$ cat config.mk
export PLATFORM = ihp-sg13g2
export DESIGN_NAME = shift_exec
export DESIGN_NICKNAME = d
export VERILOG_FILES = /design/src/rtl/shift_pkg.sv /design/src/rtl/shifter.sv /design/src/rtl/shift_exec.sv
export SDC_FILE = /design/constraint.sdc
export NUM_CORES = 1
export LEC_CHECK = 0
export ABC_CLOCK_PERIOD_IN_PS = 3000
export BUFFER_PORTS_ARGS = -buffer_cell sg13g2_buf_2
export CORE_UTILIZATION = 50
export DETAILED_ROUTE_END_ITERATION = 7
export GPL_TIMING_DRIVEN = 0
export HOLD_SLACK_MARGIN = 0.1
export PLACE_DENSITY = 0.7
export SLEW_MARGIN = 20
export SYNTH_ARGS = -nofsm -noshare
export SYNTH_HDL_FRONTEND = slang
export SYNTH_SLANG_ARGS = --single-unit
$ cat constraint.sdc
create_clock -name clk -period 3 [get_ports clk]
set_input_delay 0.6 -clock clk [delete_from_list [all_inputs] [get_ports clk]]
set_output_delay 0.6 -clock clk [all_outputs]
set_load 0.01 [all_outputs]
$ cat src/rtl/shift_pkg.sv
// Shared constants and types for the shift execute front end.
package shift_pkg;

  localparam int unsigned XLEN    = 32;
  localparam int unsigned SHAMT_W = 5;
  localparam int unsigned RD_W    = 5;

  localparam logic [2:0] F3_SLL  = 3'b001;
  localparam logic [2:0] F3_SR   = 3'b101;
  localparam logic [6:0] F7_ZERO = 7'b0000000;
  localparam logic [6:0] F7_SRA  = 7'b0100000;

  typedef enum logic [1:0] {
    EMPTY = 2'd0,
    ONE   = 2'd1,
    FULL  = 2'd2
  } skid_state_t;

  typedef struct packed {
    logic [XLEN-1:0] result;
    logic [RD_W-1:0] rd;
    logic            illegal;
  } shift_entry_t;

endpackage

$ cat src/rtl/shifter.sv
// Combinational 32-bit barrel shifter: logical left, logical right, arithmetic right.
module shifter
  import shift_pkg::*;
(
  input  logic [XLEN-1:0]    shift_in,
  input  logic [SHAMT_W-1:0] shamt,
  input  logic               is_right,
  input  logic               is_right_arith,
  output logic [XLEN-1:0]    shift_out_c
);

  // Select shift direction and fill bit.
  always_comb begin
    shift_out_c = shift_in << shamt;
    if (is_right) begin
      if (is_right_arith) begin
        shift_out_c = XLEN'($signed(shift_in) >>> shamt);
      end else begin
        shift_out_c = shift_in >> shamt;
      end
    end
  end

endmodule

$ cat src/rtl/shift_exec.sv
// Shift execute front end: decode, shifter, 2-entry skid buffer toward writeback.
module shift_exec
  import shift_pkg::*;
#(
  parameter int unsigned REG_ADDR_BITS = 5
) (
  input  logic                     clk,
  input  logic                     reset_n,
  input  logic                     in_valid,
  output logic                     in_ready,
  input  logic                     in_is_imm,
  input  logic [2:0]               in_funct3,
  input  logic [6:0]               in_funct7,
  input  logic [XLEN-1:0]          in_rs1,
  input  logic [XLEN-1:0]          in_rs2,
  input  logic [REG_ADDR_BITS-1:0] in_rd,
  output logic                     out_valid,
  input  logic                     out_ready,
  output logic [XLEN-1:0]          out_result,
  output logic [REG_ADDR_BITS-1:0] out_rd,
  output logic                     out_illegal
);

  skid_state_t  state_q, state_d;
  shift_entry_t main_q, main_d;
  shift_entry_t skid_q, skid_d;
  shift_entry_t new_entry_c;

  logic            is_sll_c, is_srl_c, is_sra_c;
  logic [XLEN-1:0] shift_out_c;
  logic            in_fire_c, out_fire_c;

  // OP and OP-IMM decode identically; upper rs2/immediate bits never affect the shift.
  logic unused_c;
  assign unused_c = in_is_imm ^ (^in_rs2[XLEN-1:SHAMT_W]);

  // Legal shift encodings; any other funct3/funct7 pair (incl. shamt[5]) is illegal.
  always_comb begin
    is_sll_c = (in_funct3 == F3_SLL) && (in_funct7 == F7_ZERO);
    is_srl_c = (in_funct3 == F3_SR)  && (in_funct7 == F7_ZERO);
    is_sra_c = (in_funct3 == F3_SR)  && (in_funct7 == F7_SRA);
  end

  shifter u_shifter (
    .shift_in       (in_rs1),
    .shamt          (in_rs2[SHAMT_W-1:0]),
    .is_right       (in_funct3 == F3_SR),
    .is_right_arith (is_sra_c),
    .shift_out_c    (shift_out_c)
  );

  // Build the entry captured on an input transfer.
  always_comb begin
    new_entry_c.illegal = !(is_sll_c || is_srl_c || is_sra_c);
    new_entry_c.result  = new_entry_c.illegal ? '0 : shift_out_c;
    new_entry_c.rd      = RD_W'(in_rd);
  end

  // Handshake: ready depends only on state and reset, never on out_ready.
  always_comb begin
    in_ready   = (state_q != FULL) && reset_n;
    out_valid  = (state_q != EMPTY);
    in_fire_c  = in_valid && in_ready;
    out_fire_c = out_valid && out_ready;
  end

  // Skid buffer next-state: main register drives outputs, skid absorbs one stalled entry.
  always_comb begin
    state_d = state_q;
    main_d  = main_q;
    skid_d  = skid_q;
    case (state_q)
      EMPTY: begin
        if (in_fire_c) begin
          main_d  = new_entry_c;
          state_d = ONE;
        end
      end
      ONE: begin
        if (in_fire_c && out_fire_c) begin
          main_d = new_entry_c;
        end else if (in_fire_c) begin
          skid_d  = new_entry_c;
          state_d = FULL;
        end else if (out_fire_c) begin
          state_d = EMPTY;
        end
      end
      FULL: begin
        if (out_fire_c) begin
          main_d  = skid_q;
          state_d = ONE;
        end
      end
      default: state_d = EMPTY;
    endcase
  end

  // State and payload registers with synchronous active-low reset.
  always_ff @(posedge clk) begin
    if (!reset_n) begin
      state_q <= EMPTY;
      main_q  <= '0;
      skid_q  <= '0;
    end else begin
      state_q <= state_d;
      main_q  <= main_d;
      skid_q  <= skid_d;
    end
  end

  // Output payload straight from the main register.
  always_comb begin
    out_result  = main_q.result;
    out_rd      = REG_ADDR_BITS'(main_q.rd);
    out_illegal = main_q.illegal;
  end

endmodule

$ cat ihp-sg13g2_excerpts/config.mk
# Excerpt of ihp-sg13g2/config.mk
# The design's config.mk overrides what is set with ?=.
export DONT_USE_CELLS += \
sg13g2_lgcp_1 \
sg13g2_sighold \
sg13g2_slgcp_1 \
sg13g2_dfrbp_2
export MIN_ROUTING_LAYER    ?= Metal2
export MAX_ROUTING_LAYER    ?= Metal5
$ cat ihp-sg13g2_excerpts/tech.lef
# Excerpt of ihp-sg13g2/lef/sg13g2_tech.lef
LAYER Metal1
  TYPE ROUTING ;
  DIRECTION HORIZONTAL ;
  PITCH 0.42 ;
  WIDTH 0.16 ;
END Metal1
LAYER Metal2
  TYPE ROUTING ;
  DIRECTION VERTICAL ;
  PITCH 0.48 ;
  WIDTH 0.20 ;
END Metal2
LAYER Metal3
  TYPE ROUTING ;
  DIRECTION HORIZONTAL ;
  PITCH 0.42 ;
  WIDTH 0.20 ;
END Metal3
LAYER Metal4
  TYPE ROUTING ;
  DIRECTION VERTICAL ;
  PITCH 0.48 ;
  WIDTH 0.20 ;
END Metal4
LAYER Metal5
  TYPE ROUTING ;
  DIRECTION HORIZONTAL ;
  PITCH 0.42 ;
  WIDTH 0.20 ;
END Metal5
# Excerpt of ihp-sg13g2/lef/sg13g2_stdcell.lef
SITE CoreSite
  CLASS CORE ;
  SIZE 0.48 BY 3.78 ;
END CoreSite
$ cat ihp-sg13g2_excerpts/setRC.tcl
# Excerpt of ihp-sg13g2/setRC.tcl
# Resistance in kohm and capacitance in pF, per um of wire. Final timing uses extracted values instead.
set_layer_rc -layer Metal2 -resistance 2.53519E-03 -capacitance 1.69121E-04
set_layer_rc -layer Metal3 -resistance 1.54329E-03 -capacitance 1.82832E-04
set_layer_rc -layer Metal4 -resistance 6.31424E-04 -capacitance 1.66454E-04
set_layer_rc -layer Metal5 -resistance 6.84051E-04 -capacitance 8.57431E-05
set_wire_rc -signal -resistance 2.07259E-03 -capacitance 1.73072E-04
set_wire_rc -clock -resistance 2.48603E-03 -capacitance 1.44812E-04
$ cat ihp-sg13g2_excerpts/cells.lib
/* Parts of the Liberty data used for synthesis and timing (excerpt, values as in the source).
   Cells: for some kinds of gate, the type with the most instances after synthesis (run 1). It also
   covers part of the worst setup path after synthesis (run 1). Delay tables are given for some arcs
   of that path, cut to the rows and columns near its slews and loads. Of an arc's conditions, only
   those that set its delay on the path are kept. The other tables are samples, cut to their first
   index points. Other cells, attributes and tables are omitted. */
/* ihp-sg13g2/lib/sg13g2_stdcell_typ_1p20V_25C.lib */
library (sg13g2_stdcell_typ_1p20V_25C) {
  delay_model : table_lookup;
  capacitive_load_unit (1,pf);
  leakage_power_unit : "1pW";
  time_unit : "1ns";
  voltage_unit : "1V";
  nom_temperature : 25;
  nom_voltage : 1.2;
  operating_conditions (sg13g2_stdcell_typ_1p20V_25C) {
    process : 1;
    temperature : 25;
    voltage : 1.2;
  }
  lu_table_template (TIMING_DELAY_7x7ds1) {
    variable_1 : input_net_transition;
    variable_2 : total_output_net_capacitance;
  }
  power_lut_template (passive_POWER_7x1ds1) {
    variable_1 : input_transition_time;
  }
  cell (sg13g2_a21oi_1) {
    area : 9.072;
    cell_leakage_power : 114.477;
    pin (Y) {
      direction : "output";
      function : "!((A1*A2)+B1)";
      timing () {
        related_pin : "A2";
        timing_sense : negative_unate;
        timing_type : combinational;
        cell_fall (TIMING_DELAY_7x7ds1) {
          index_1 ("0.0186, 0.0966, 0.174, 0.3294");
          index_2 ("0.001, 0.0234");
          values ( \
            "0.0437264, 0.138243", \
            "0.0725252, 0.175583", \
            "0.0914559, 0.207923", \
            "0.117786, 0.261257" \
          );
        }
      }
    }
    pin (A1) {
      direction : "input";
      capacitance : 0.00301392;
    }
    pin (A2) {
      direction : "input";
      capacitance : 0.00304949;
    }
    pin (B1) {
      direction : "input";
      capacitance : 0.00287829;
    }
  }
  cell (sg13g2_a221oi_1) {
    area : 14.5152;
    pin (Y) {
      direction : "output";
      function : "!((A1*A2)+(B1*B2)+C1)";
      timing () {
        related_pin : "A1";
        timing_sense : negative_unate;
        timing_type : combinational;
        when : "(A2 * B1 * !B2 * !C1)";
        cell_rise (TIMING_DELAY_7x7ds1) {
          index_1 ("0.0186, 0.0966, 0.174");
          index_2 ("0.001, 0.0234");
          values ( \
            "0.10679, 0.30735", \
            "0.135137, 0.3378", \
            "0.154811, 0.360753" \
          );
        }
      }
      timing () {
        related_pin : "B2";
        timing_sense : negative_unate;
        timing_type : combinational;
        when : "(A1 * !A2 * B1 * !C1)";
        cell_fall (TIMING_DELAY_7x7ds1) {
          index_1 ("0.0966, 0.174");
          index_2 ("0.001, 0.0234");
          values ( \
            "0.0800068, 0.18212", \
            "0.100425, 0.214726" \
          );
        }
      }
    }
    pin (A1) {
      direction : "input";
      capacitance : 0.00296655;
    }
    pin (A2) {
      direction : "input";
      capacitance : 0.00300247;
    }
    pin (B1) {
      direction : "input";
      capacitance : 0.00292453;
    }
    pin (B2) {
      direction : "input";
      capacitance : 0.00302059;
    }
    pin (C1) {
      direction : "input";
      capacitance : 0.0028559;
    }
  }
  cell (sg13g2_buf_4) {
    area : 14.5152;
    pin (X) {
      direction : "output";
      function : "A";
      timing () {
        related_pin : "A";
        timing_sense : positive_unate;
        timing_type : combinational;
        cell_fall (TIMING_DELAY_7x7ds1) {
          index_1 ("0.0186, 0.0966");
          index_2 ("0.001, 0.0936, 0.156");
          values ( \
            "0.0624446, 0.126646, 0.162059", \
            "0.0998451, 0.165055, 0.200625" \
          );
        }
      }
    }
    pin (A) {
      direction : "input";
      capacitance : 0.00370215;
    }
  }
  cell (sg13g2_dfrbpq_1) {
    area : 48.9888;
    cell_leakage_power : 510.516;
    pin (Q) {
      direction : "output";
      function : "IQ";
    }
    pin (CLK) {
      direction : "input";
      capacitance : 0.00276968;
      internal_power () {
        rise_power (passive_POWER_7x1ds1) {
          index_1 ("0.0186, 0.0966, 0.174");
          values ( \
            "0.0110468, 0.0106605, 0.0106869" \
          );
        }
      }
    }
    pin (D) {
      direction : "input";
      capacitance : 0.00141962;
    }
    pin (RESET_B) {
      direction : "input";
      capacitance : 0.00508666;
    }
    ff (IQ,IQN) {
      clear : "RESET_B'";
      clocked_on : "CLK";
      next_state : "D";
    }
  }
  cell (sg13g2_mux2_1) {
    area : 18.144;
    cell_leakage_power : 246.339;
    pin (X) {
      direction : "output";
      function : "(!S*A0)+(S*A1)";
    }
    pin (A0) {
      direction : "input";
      capacitance : 0.00278055;
    }
    pin (A1) {
      direction : "input";
      capacitance : 0.00288461;
    }
    pin (S) {
      direction : "input";
      capacitance : 0.00505031;
    }
  }
  cell (sg13g2_nand2_1) {
    area : 7.2576;
    cell_leakage_power : 81.2456;
    pin (Y) {
      direction : "output";
      function : "!(A*B)";
    }
    pin (A) {
      direction : "input";
      capacitance : 0.00288593;
    }
    pin (B) {
      direction : "input";
      capacitance : 0.00297812;
    }
  }
  cell (sg13g2_nor4_2) {
    area : 21.7728;
    pin (Y) {
      direction : "output";
      function : "!(A+B+C+D)";
      timing () {
        related_pin : "A";
        timing_sense : negative_unate;
        timing_type : combinational;
        cell_rise (TIMING_DELAY_7x7ds1) {
          index_1 ("0.0186, 0.0966, 0.174");
          index_2 ("0.001, 0.0468");
          values ( \
            "0.111204, 0.386114", \
            "0.13666, 0.41212", \
            "0.153314, 0.431654" \
          );
        }
      }
    }
    pin (A) {
      direction : "input";
      capacitance : 0.00575888;
    }
    pin (B) {
      direction : "input";
      capacitance : 0.00571716;
    }
    pin (C) {
      direction : "input";
      capacitance : 0.00567206;
    }
    pin (D) {
      direction : "input";
      capacitance : 0.00553397;
    }
  }
  cell (sg13g2_o21ai_1) {
    area : 9.072;
    cell_leakage_power : 126.64;
    pin (Y) {
      direction : "output";
      function : "!((A1+A2)*B1)";
    }
    pin (A1) {
      direction : "input";
      capacitance : 0.00337155;
    }
    pin (A2) {
      direction : "input";
      capacitance : 0.0033406;
    }
    pin (B1) {
      direction : "input";
      capacitance : 0.00320963;
    }
  }
  cell (sg13g2_or4_1) {
    area : 14.5152;
    pin (X) {
      direction : "output";
      function : "(A+B+C+D)";
      timing () {
        related_pin : "B";
        timing_sense : positive_unate;
        timing_type : combinational;
        cell_fall (TIMING_DELAY_7x7ds1) {
          index_1 ("0.0186, 0.0966, 0.174");
          index_2 ("0.001, 0.0234");
          values ( \
            "0.181325, 0.268258", \
            "0.207851, 0.294941", \
            "0.227657, 0.315357" \
          );
        }
      }
    }
    pin (A) {
      direction : "input";
      capacitance : 0.00258785;
    }
    pin (B) {
      direction : "input";
      capacitance : 0.00249715;
    }
    pin (C) {
      direction : "input";
      capacitance : 0.00246439;
    }
    pin (D) {
      direction : "input";
      capacitance : 0.00238229;
    }
  }
}
=== Word level (Yosys, flattened, before mapping) ===
Cells that the tools add are included.

* Register bits after elaboration: 78
* Memories: 0
* Input port bits: 84
* Output and inout port bits: 40
* Bits in read-only memories: 0
* Logic and storage cells: 52
* Bits in writable memories: 0
* Latch bits: 0

* Bitwise operators: 1
* Order comparisons: 0
* Multiplexer cells: 13
* $add $sub $neg: 0
* Equal/unequal tests: 11
* Reduce and logical (&&, ||, !) cells: 17
* Div/mod/pow operators: 0
* Shifts and indexed selects: 3
* Multiply operators: 0

{| class="wikitable"
|+ Operators with widths
! cell !! count
|-
| $mux 38 || 3
|-
| $pmux 38 s3 || 1
|-
| $mux 32 || 3
|-
| $shl 32x5->32 || 1
|-
| $shr 32x5->32 || 1
|-
| $sshr 32x5->32 || 1
|-
| $mux 2 || 5
|-
| $ne 2x2->1 const B || 5
|-
| $reduce_and 4->1 || 2
|-
| $eq 7x6->1 const B || 1
|-
| $logic_and 1x1->1 || 7
|-
| $logic_not 7->1 || 1
|-
| $pmux 2 s3 || 1
|-
| $eq 3x1->1 const B || 1
|-
| $eq 3x3->1 const B || 1
|-
| $ne 3x3->1 const B || 1
|-
| $reduce_and 3->1 || 1
|-
| $reduce_bool 3->1 || 1
|-
| $eq 2x1->1 const B || 1
|-
| $eq 2x2->1 const B || 1
|-
| $logic_not 2->1 || 1
|-
| $logic_or 1x1->1 || 2
|-
| $reduce_bool 2->1 || 1
|-
| $logic_not 1->1 || 1
|-
| $not 1->1 || 1
|}

=== Longest topological paths before layout ===
Gate-level depths: netlist (run 1).

* Depth in word-level cells: 7
* Gate-level depth with buffers: 11
* Gate-level depth less buffers: 6

=== Cells and area by module ===
A second synthesis (run 1) with hierarchy kept.

* Cell total of the unflattened synthesis: 990
* Area, all modules: 14740.6 sq um

{| class="wikitable"
|+ By module, submodules not included
! module !! times used !! area each (sq um) !! cells an instance !! seq. area each (sq um)
|-
| shifter || 1 || 7406.8 || 532 || 0.0
|-
| shift_exec || 1 || 7333.8 || 458 || 3821.1
|}

=== Least setup slack after synthesis (run 1) ===
No wires, ideal clock.

* Path type: in2reg
* Start: input port in_funct7[6]
* End: register main_q, in the netlist out_result[19]
* Path buffers: 2
* Library setup time: 0.137 ns
* Required time: 2.863 ns
* Setup slack: 1.175 ns
* Arrival: 1.688 ns
* Cell stages on the path: 8
* Cells stage by stage: or4_1 > buf_4 > or4_1 > buf_4 > a221oi_1 > a21oi_1 > nor4_2 > a221oi_1

* Word-level cells in the longest chain between the ends: 7
* Elaborated cells on any way between the ends: 13
* Those cells by class: 1 x eq/ne; 6 x mux; 6 x reduce/logical

{| class="wikitable"
|+ Ends and longest elaborated chain
! element !! RTL line !! RTL
|-
| from (decl) || shift_exec.sv:13 || <nowiki>input logic [6:0] in_funct7,</nowiki>
|-
| $eq 7x6->1 / $logic_not 7->1 (equally long branches) || shift_exec.sv:41, shift_exec.sv:39, shift_exec.sv:40 ||
|-
| $logic_and 1x1->1, on equally long branches || shift_exec.sv:41, shift_exec.sv:39, shift_exec.sv:40 ||
|-
| $mux 32 / $logic_or 1x1->1 (equally long branches) || shifter.sv:16, shift_exec.sv:54 ||
|-
| $mux 32 / $logic_or 1x1->1 (equally long branches) || shifter.sv:15, shift_exec.sv:54 ||
|-
| $mux 32 (*) || shift_exec.sv:55 || <nowiki>new_entry_c.result = new_entry_c.illegal ? '0 : shift_out_c;</nowiki>
|-
| $mux 38, on equally long branches || shift_exec.sv:80, shift_exec.sv:74 ||
|-
| $pmux 38 s3 (*) || shift_exec.sv:72 || <nowiki>case (state_q)</nowiki>
|-
| to (signal assigned) || shift_exec.sv:107 || <nowiki>main_q <= main_d;</nowiki>
|-
| to (decl) || shift_exec.sv:25 || <nowiki>shift_entry_t main_q, main_d;</nowiki>
|}

Mark *: on every way between the ends. The rest lies on a longest branch, timed or not. The select of a mux whose other input is x is not followed.
A chain may end at the register's enable or synchronous reset.

=== Final worst setup path (run 1) ===
* Start: input port in_rs2[0]
* End: register main_q, in the netlist out_result[1]

* Word-level cells in the longest chain between the ends: 6
* Elaborated cells on any way between the ends: 9
* Those cells by class: 3 x shift; 6 x mux

{| class="wikitable"
|+ Ends and longest elaborated chain
! element !! RTL line !! RTL
|-
| from (decl) || shift_exec.sv:15 || <nowiki>input logic [XLEN-1:0] in_rs2,</nowiki>
|-
| $shr 32x5->32 / $sshr 32x5->32 (equally long branches) || shifter.sv:19, shifter.sv:17 ||
|-
| $mux 32 || shifter.sv:16 || <nowiki>if (is_right_arith) begin</nowiki>
|-
| $mux 32 (*) || shifter.sv:15 || <nowiki>if (is_right) begin</nowiki>
|-
| $mux 32 (*) || shift_exec.sv:55 ||
|-
| $mux 38, on equally long branches || shift_exec.sv:80, shift_exec.sv:74 ||
|-
| $pmux 38 s3 (*) || shift_exec.sv:72 ||
|}

Marked as above.

=== The excerpt's cells in the synthesized netlist (run 1) ===
{| class="wikitable"
|+ Cells by type
! library cell !! count !! area of all instances (sq um)
|-
| nand2_1 || 108 || 783.8
|-
| mux2_1 || 93 || 1687.4
|-
| o21ai_1 || 87 || 789.3
|-
| dfrbpq_1 || 78 || 3821.1
|-
| a21oi_1 || 69 || 626.0
|-
| a221oi_1 || 32 || 464.5
|-
| buf_4 || 20 || 290.3
|-
| or4_1 || 6 || 87.1
|-
| nor4_2 || 3 || 65.3
|-
| types not in the excerpt (26) || 517 || 6311.3
|-
| total || 1013 || 14926.0
|}

=== Cell delays on the worst setup path before layout (run 1) ===
No wires, ideal clock.

* Path type: in2reg
* Arrival at the input port: 0.6000 ns

{| class="wikitable"
|+ Arc by arc
! library cell !! arc !! edges !! slew at the input (ns) !! load (pF) !! arc delay (ns)
|-
| or4_1 || A->X || fall->fall || 0.0000 || 0.0036 || 0.1900
|-
| buf_4 || A->X || fall->fall || 0.0438 || 0.0283 || 0.0936
|-
| or4_1 || B->X || fall->fall || 0.0370 || 0.0036 || 0.1974
|-
| buf_4 || A->X || fall->fall || 0.0440 || 0.0252 || 0.0915
|-
| a221oi_1 || A1->Y || fall->rise || 0.0348 || 0.0060 || 0.1577
|-
| a21oi_1 || A2->Y || rise->fall || 0.1453 || 0.0058 || 0.1085
|-
| nor4_2 || A->Y || fall->rise || 0.0676 || 0.0066 || 0.1609
|-
| a221oi_1 || B2->Y || rise->fall || 0.1201 || 0.0014 || 0.0882
|}

* Arrival: 1.6878 ns
* Required time: 2.8625 ns
* Setup slack: 1.1747 ns

==> impl_metrics.yaml, run 1 <==
detailed_routing:
  first_pass_iters: 5
  drc: 0
  first_iter_violations: 972
  vias: 9285
  finalWirelength_um: 47100
  ant_nets: 0
  via_per_inst: 7.40
  wl_per_cell_um: 37.6
clock_tree:
  ctsHoldBuffers: 0
  cts_htree_levels: 4
  root_buffer: "buf_8"
  path_clk_slew_ns: 0.03
  clock-sinks: 78
  post-cts-setup-buffers: 0
  cts_resized: 0
  cts_buffers: 17
  clock_latency_ns: 0.30
  cts_tree: "built"
  clockBufferDepth: 2
power:
  p_leak_nw: 843
  p_switching_mw: 0.789
  netSwitchingFraction: 0.236
  seqPwrFrac: 0.435
  combinationalPowerShare: 0.223
  p_per_area_nw_per_um2: 192
  p_int_mw: 2.56
  max-vdd-ir-drop_mv: 2.26
  clkPwrFrac: 0.342
synthesis:
  syn_inst: 1013
  ys_top_cells_by_area: "dfrbpq_1 (26%), mux4_1 (13%), mux2_1 (11%), o21ai_1 (5.3%), nand2_1 (5.3%)"
  synth_ff_type: "dfrbpq_1"
  yosysTopAreaCell: "dfrbpq_1"
  seq_area_frac_synth: 0.256
  synth_top_cell_area_share: 0.256
  syn_avg_cell_area_um2: 14.7
  synth.most_common_cell: "nand2_1"
  synth_commonest_cells: "nand2_1 (108), mux2_1 (93), o21ai_1 (87), dfrbpq_1 (78), a21oi_1 (69)"
  yosys_warnings: 1
  ys_ff_latch: 78
  synth_area_um2: 14900
  ys_types: 35
timing:
  slew_headroom: 0.831
  tns_ns: 0
  final_hold_viol_count: 0
  worst_pin_slew_ns: 0.423
  drv_slew: 0
  whs_ns: 0.283
  rsz0062_at_grt: "false"
  fin_skew_ns: 0.0161
  fmax_ghz: 0.355
  fin_crit_sh: 0.938
  setup_viol: 0
  drv_fanout: 1
  fin_crit_ns: 2.81
global_route:
  overflow: 0
  grt_pass1_wl_um: 68700
  first_global_vias: 9053
  grt_max_degree: 17
  grt.busiest_layer: "Metal2"
  grt_usage: 0.144
  use_metal2: 0.357
  antenna_found_initial: 0
  grt_use_metal4: 0.0206
  grt_use_metal3: 0.215
worst_setup_path:
  cp-end-kind: "flop"
  crit_required_ns: 3.15
  start_kind: "primary input"
  r2r_setup_slack_ns: 0.83
  timing_worst_setup_path_type: "primary input to flop"
  cp_max_fo: 8
  crit_arrival_ns: 2.96
final_layout:
  multi_input_area_um2: 9730
  fillers: 1604
  antenna-diode-count: 0
  syn_to_final_growth_pct: 16.6
  drive_above_1_share: 0.122
  ff_latch_area_um2: 3820
  fin_cells: 1254
  num-nets-final: 1338
  post-route-util: 0.594
floorplan:
  initial_core_util: 0.509
  die-area_um2: 43200
  die_h_um: 208
  core_um2: 29300
  tap_cells: 0
  rows: 45
  ios: 124
  die_x_um: 208
outcome:
  violations: "fanout limit"
  status: "complete, but fails checks"
placed_design:
  io_buffers: 62
  dp_hpwl_um: 38900
  gp_congestion: 0.613
  dp.cells: 1235
min_path:
  hold_class: "flop to flop"
run:
  maxCapViolations: 0
final timing paths:
check,startpoint,to,depth (start not counted)
setup / recovery,in_rs2[0],out_result[1],12
setup reg to reg,state_q[1],out_result[7],14
hold / removal,skid_q[29],skid_q[29],2
hold reg to reg,skid_q[29],skid_q[29],2
placed cells by master, fill, tap and decap left out, types with 26 or more instances in the layout:
cell type,n
mux2_1,93
a21oi_1,69
nand2b_1,26
mux4_1,50
and2_1,37
a21o_1,32
nor2_1,49
dfrbpq_1,78
a22oi_1,27
buf_1,151
nand2_1,108
nand3_1,68
o21ai_1,87
a221oi_1,32
buf_2,97
tiehi,78
cells by family (layout without fill, tap and decap cells):
family          after synthesis  count (layout)  synth area share
other cells                   1              78          0.000486
buf+inv                     147             311            0.0914
compound gates              247             247             0.173
mux                         143             143             0.241
simple gates                397             397             0.239
flops                        78              78             0.256
critical path: stages:
cell	delay [ns]
buf_8	0.06
buf_1	0.28
buf_16	0.16
buf_1	0.33
buf_8	0.17
buf_1	0.23
nand2_1	0.12
nand3_1	0.08
nand4_1	0.30
a221oi_1	0.33
nand3_1	0.15
a221oi_1	0.15
stage by stage:
step	area (um^2)	power, mW	worst slack, ns
floorplan	15500	1.95	1.17
global placement	16000	2.15	0.733
detailed placement	16700	2.19	-0.0350
CTS	17400	3.33	0.265
global route	17400	3.44	0.0565
finish	17400	3.35	0.186
layer usage:
layer	vias up	routed length (um)
Metal1	4212	-
Metal3	677	19700
Metal2	4359	21400
Metal4	37	5720
Metal5	-	246
final cells by class:
type	count	area share
clock buffer	17	0.0430
tie	78	0.0325
timing repair buffer	145	0.0669
multi-input combinational	787	0.559
inverter	18	0.00573
sequential	78	0.219
buffer	129	0.0726
clock inverter	2	0.000625
sequential cells by signal (all words and copies together) (netlist names):
name	cells
out_result	32
state_q	2
out_illegal	1
skid_q	38
out_rd	5
power groups by stage:
stage	clock network, mW	logic (mW)	registers [mW]
after CTS	1.15	0.722	1.46
final	1.14	0.746	1.46
after detailed placement	0	0.720	1.47
after global routing	1.19	0.788	1.46
after floorplan	0	0.478	1.47
after global placement	0	0.683	1.47
Power figures use the tool's default switching activity.
==> run 2: changes to the inputs <==
- REMOVE_ABC_BUFFERS: default -> 1
==> impl_metrics.yaml, run 2 (synthesized netlist as in run 1, its figures left out) <==
outcome:
  status: "complete, but fails checks"
  violations: "fanout limit"
final_layout:
  finish.instance_area_um2: 16800
  syn_to_final_growth_pct: 12.3
  top_register: "skid_q"
  drive_above_1_share: 0.105
  layout_commonest_cell: "buf_1"
  fin_cells: 1202
  multi_input_area_um2: 9730
  largest_reg_flops: 38
  layout_common_cells: "buf_1 (126), nand2_1 (108), buf_2 (96)"
  num-nets-final: 1286
  antenna-diode-count: 0
  ff_latch_area_um2: 3820
  fillers: 1699
timing:
  worst_pin_slew_ns: 0.512
  tns_ns: 0
  slew_headroom: 0.796
  fin_crit_sh: 0.929
  fin_skew_ns: 0.00535
  whs_ns: 0.284
  drv_fanout: 1
  setup_viol: 0
  fmax_ghz: 0.359
  fin_crit_ns: 2.79
  drv_slew: 0
  rsz0062_at_grt: "false"
  final_hold_viol_count: 0
placed_design:
  dpl-instance-area_um2: 16000
  dp_hpwl_um: 33000
  io_buffers: 95
  dp.cells: 1183
  gp_congestion: 0.540
detailed_routing:
  first_iter_violations: 886
  vias: 8649
  finalWirelength_um: 40800
  wl_per_cell_um: 33.9
  drc: 0
  ant_nets: 0
  via_per_inst: 7.20
  first_pass_iters: 5
power:
  max-vdd-ir-drop_mv: 3.25
  p_total_mw: 3.27
  p_leak_nw: 859
  p_per_area_nw_per_um2: 195
clock_tree:
  cts_resized: 0
  path_clk_slew_ns: 0.03
  clockBufferDepth: 2
  post-cts-setup-buffers: 0
  root_buffer: "buf_8"
  clock-sinks: 78
  cts_htree_levels: 4
  cts_buffers: 17
  cts_tree: "built"
  clock_latency_ns: 0.30
  ctsHoldBuffers: 0
min_path:
  whs_path_depth: 2
  hp-start: "skid_q[33]"
  hold_class: "flop to flop"
  min_to: "skid_q[33]"
global_route:
  overflow: 0
  grt_usage: 0.125
  grt_max_degree: 17
  antenna_found_initial: 0
  first_global_vias: 8503
  grt_pass1_wl_um: 61000
floorplan:
  die_x_um: 208
  core_um2: 29300
  initial_core_util: 0.509
  rows: 45
  tap_cells: 0
  ios: 124
  die-area_um2: 43200
  die_h_um: 208
worst_setup_path:
  timing.rr.start: "state_q[1]"
  start_kind: "primary input"
  crit_required_ns: 3.18
  cp_max_fo: 8
  cp-end-kind: "flop"
  ff2ff_path_depth: 10
  timing_worst_setup_path_type: "primary input to flop"
  r2r_setup_slack_ns: 0.88
  regToRegEndpoint: "out_result[22]"
  crit_arrival_ns: 2.97
run:
  maxCapViolations: 0
[run 2: cell count changes in the layout (fill, tap and decap cells not counted), sizes merged]
cell,delta
buf,-52
[run 2: worst max-delay path by stage]
stage / from / endpoint / cells after the start
4_1_cts: in_rs2[1] / out_result[31] / 13
3_3_place_gp: in_funct3[1] / out_result[19] / 7
2_1_floorplan: in_funct3[1] / out_result[19] / 6
6_report: in_rs2[1] / out_result[31] / 13
5_1_grt: reset_n / out_result[22] / 13
3_5_place_dp: in_rs2[1] / out_result[31] / 13
[run 2: final cells by class]
type,instances,share of cell area
clock buffers,17,0.0447
clock inverters,2,0.000649
inverters,18,0.00595
multi-input cells,787,0.581
flip-flops and latches,78,0.228
tie cells,78,0.0338
repair buffers,222,0.106
[run 2: stage by stage]
step           setup WS (ns)  utilization
3_3_place_gp          -0.325        0.515
4_1_cts                0.135        0.572
5_1_grt                0.101        0.572
2_1_floorplan          0.544            -
6_report               0.214        0.572
3_5_place_dp          -0.175        0.546
[run 2: worst max-delay path: stages]
cell	delay (ns)
buf_2	0.09
buf_1	0.18
buf_1	0.21
buf_1	0.20
inv_1	0.06
buf_1	0.13
buf_1	0.27
buf_2	0.27
mux4_1	0.33
mux2_1	0.13
a221oi_1	0.25
o21ai_1	0.15
nor2b_1	0.10
[run 2: where the power goes]
part           internal [mW]  switching, mW
Combinational          0.286          0.395
Sequential              1.45         0.0110
Clock                  0.799          0.336
[run 2: per-layer routing]
layer   vias up  global-route usage  routed length [um]
Metal1     4116                   -                   -
Metal2     4058               0.309               19300
Metal3      465               0.190               17700
Metal4       10              0.0147                3630
Metal5        -                   0                  76
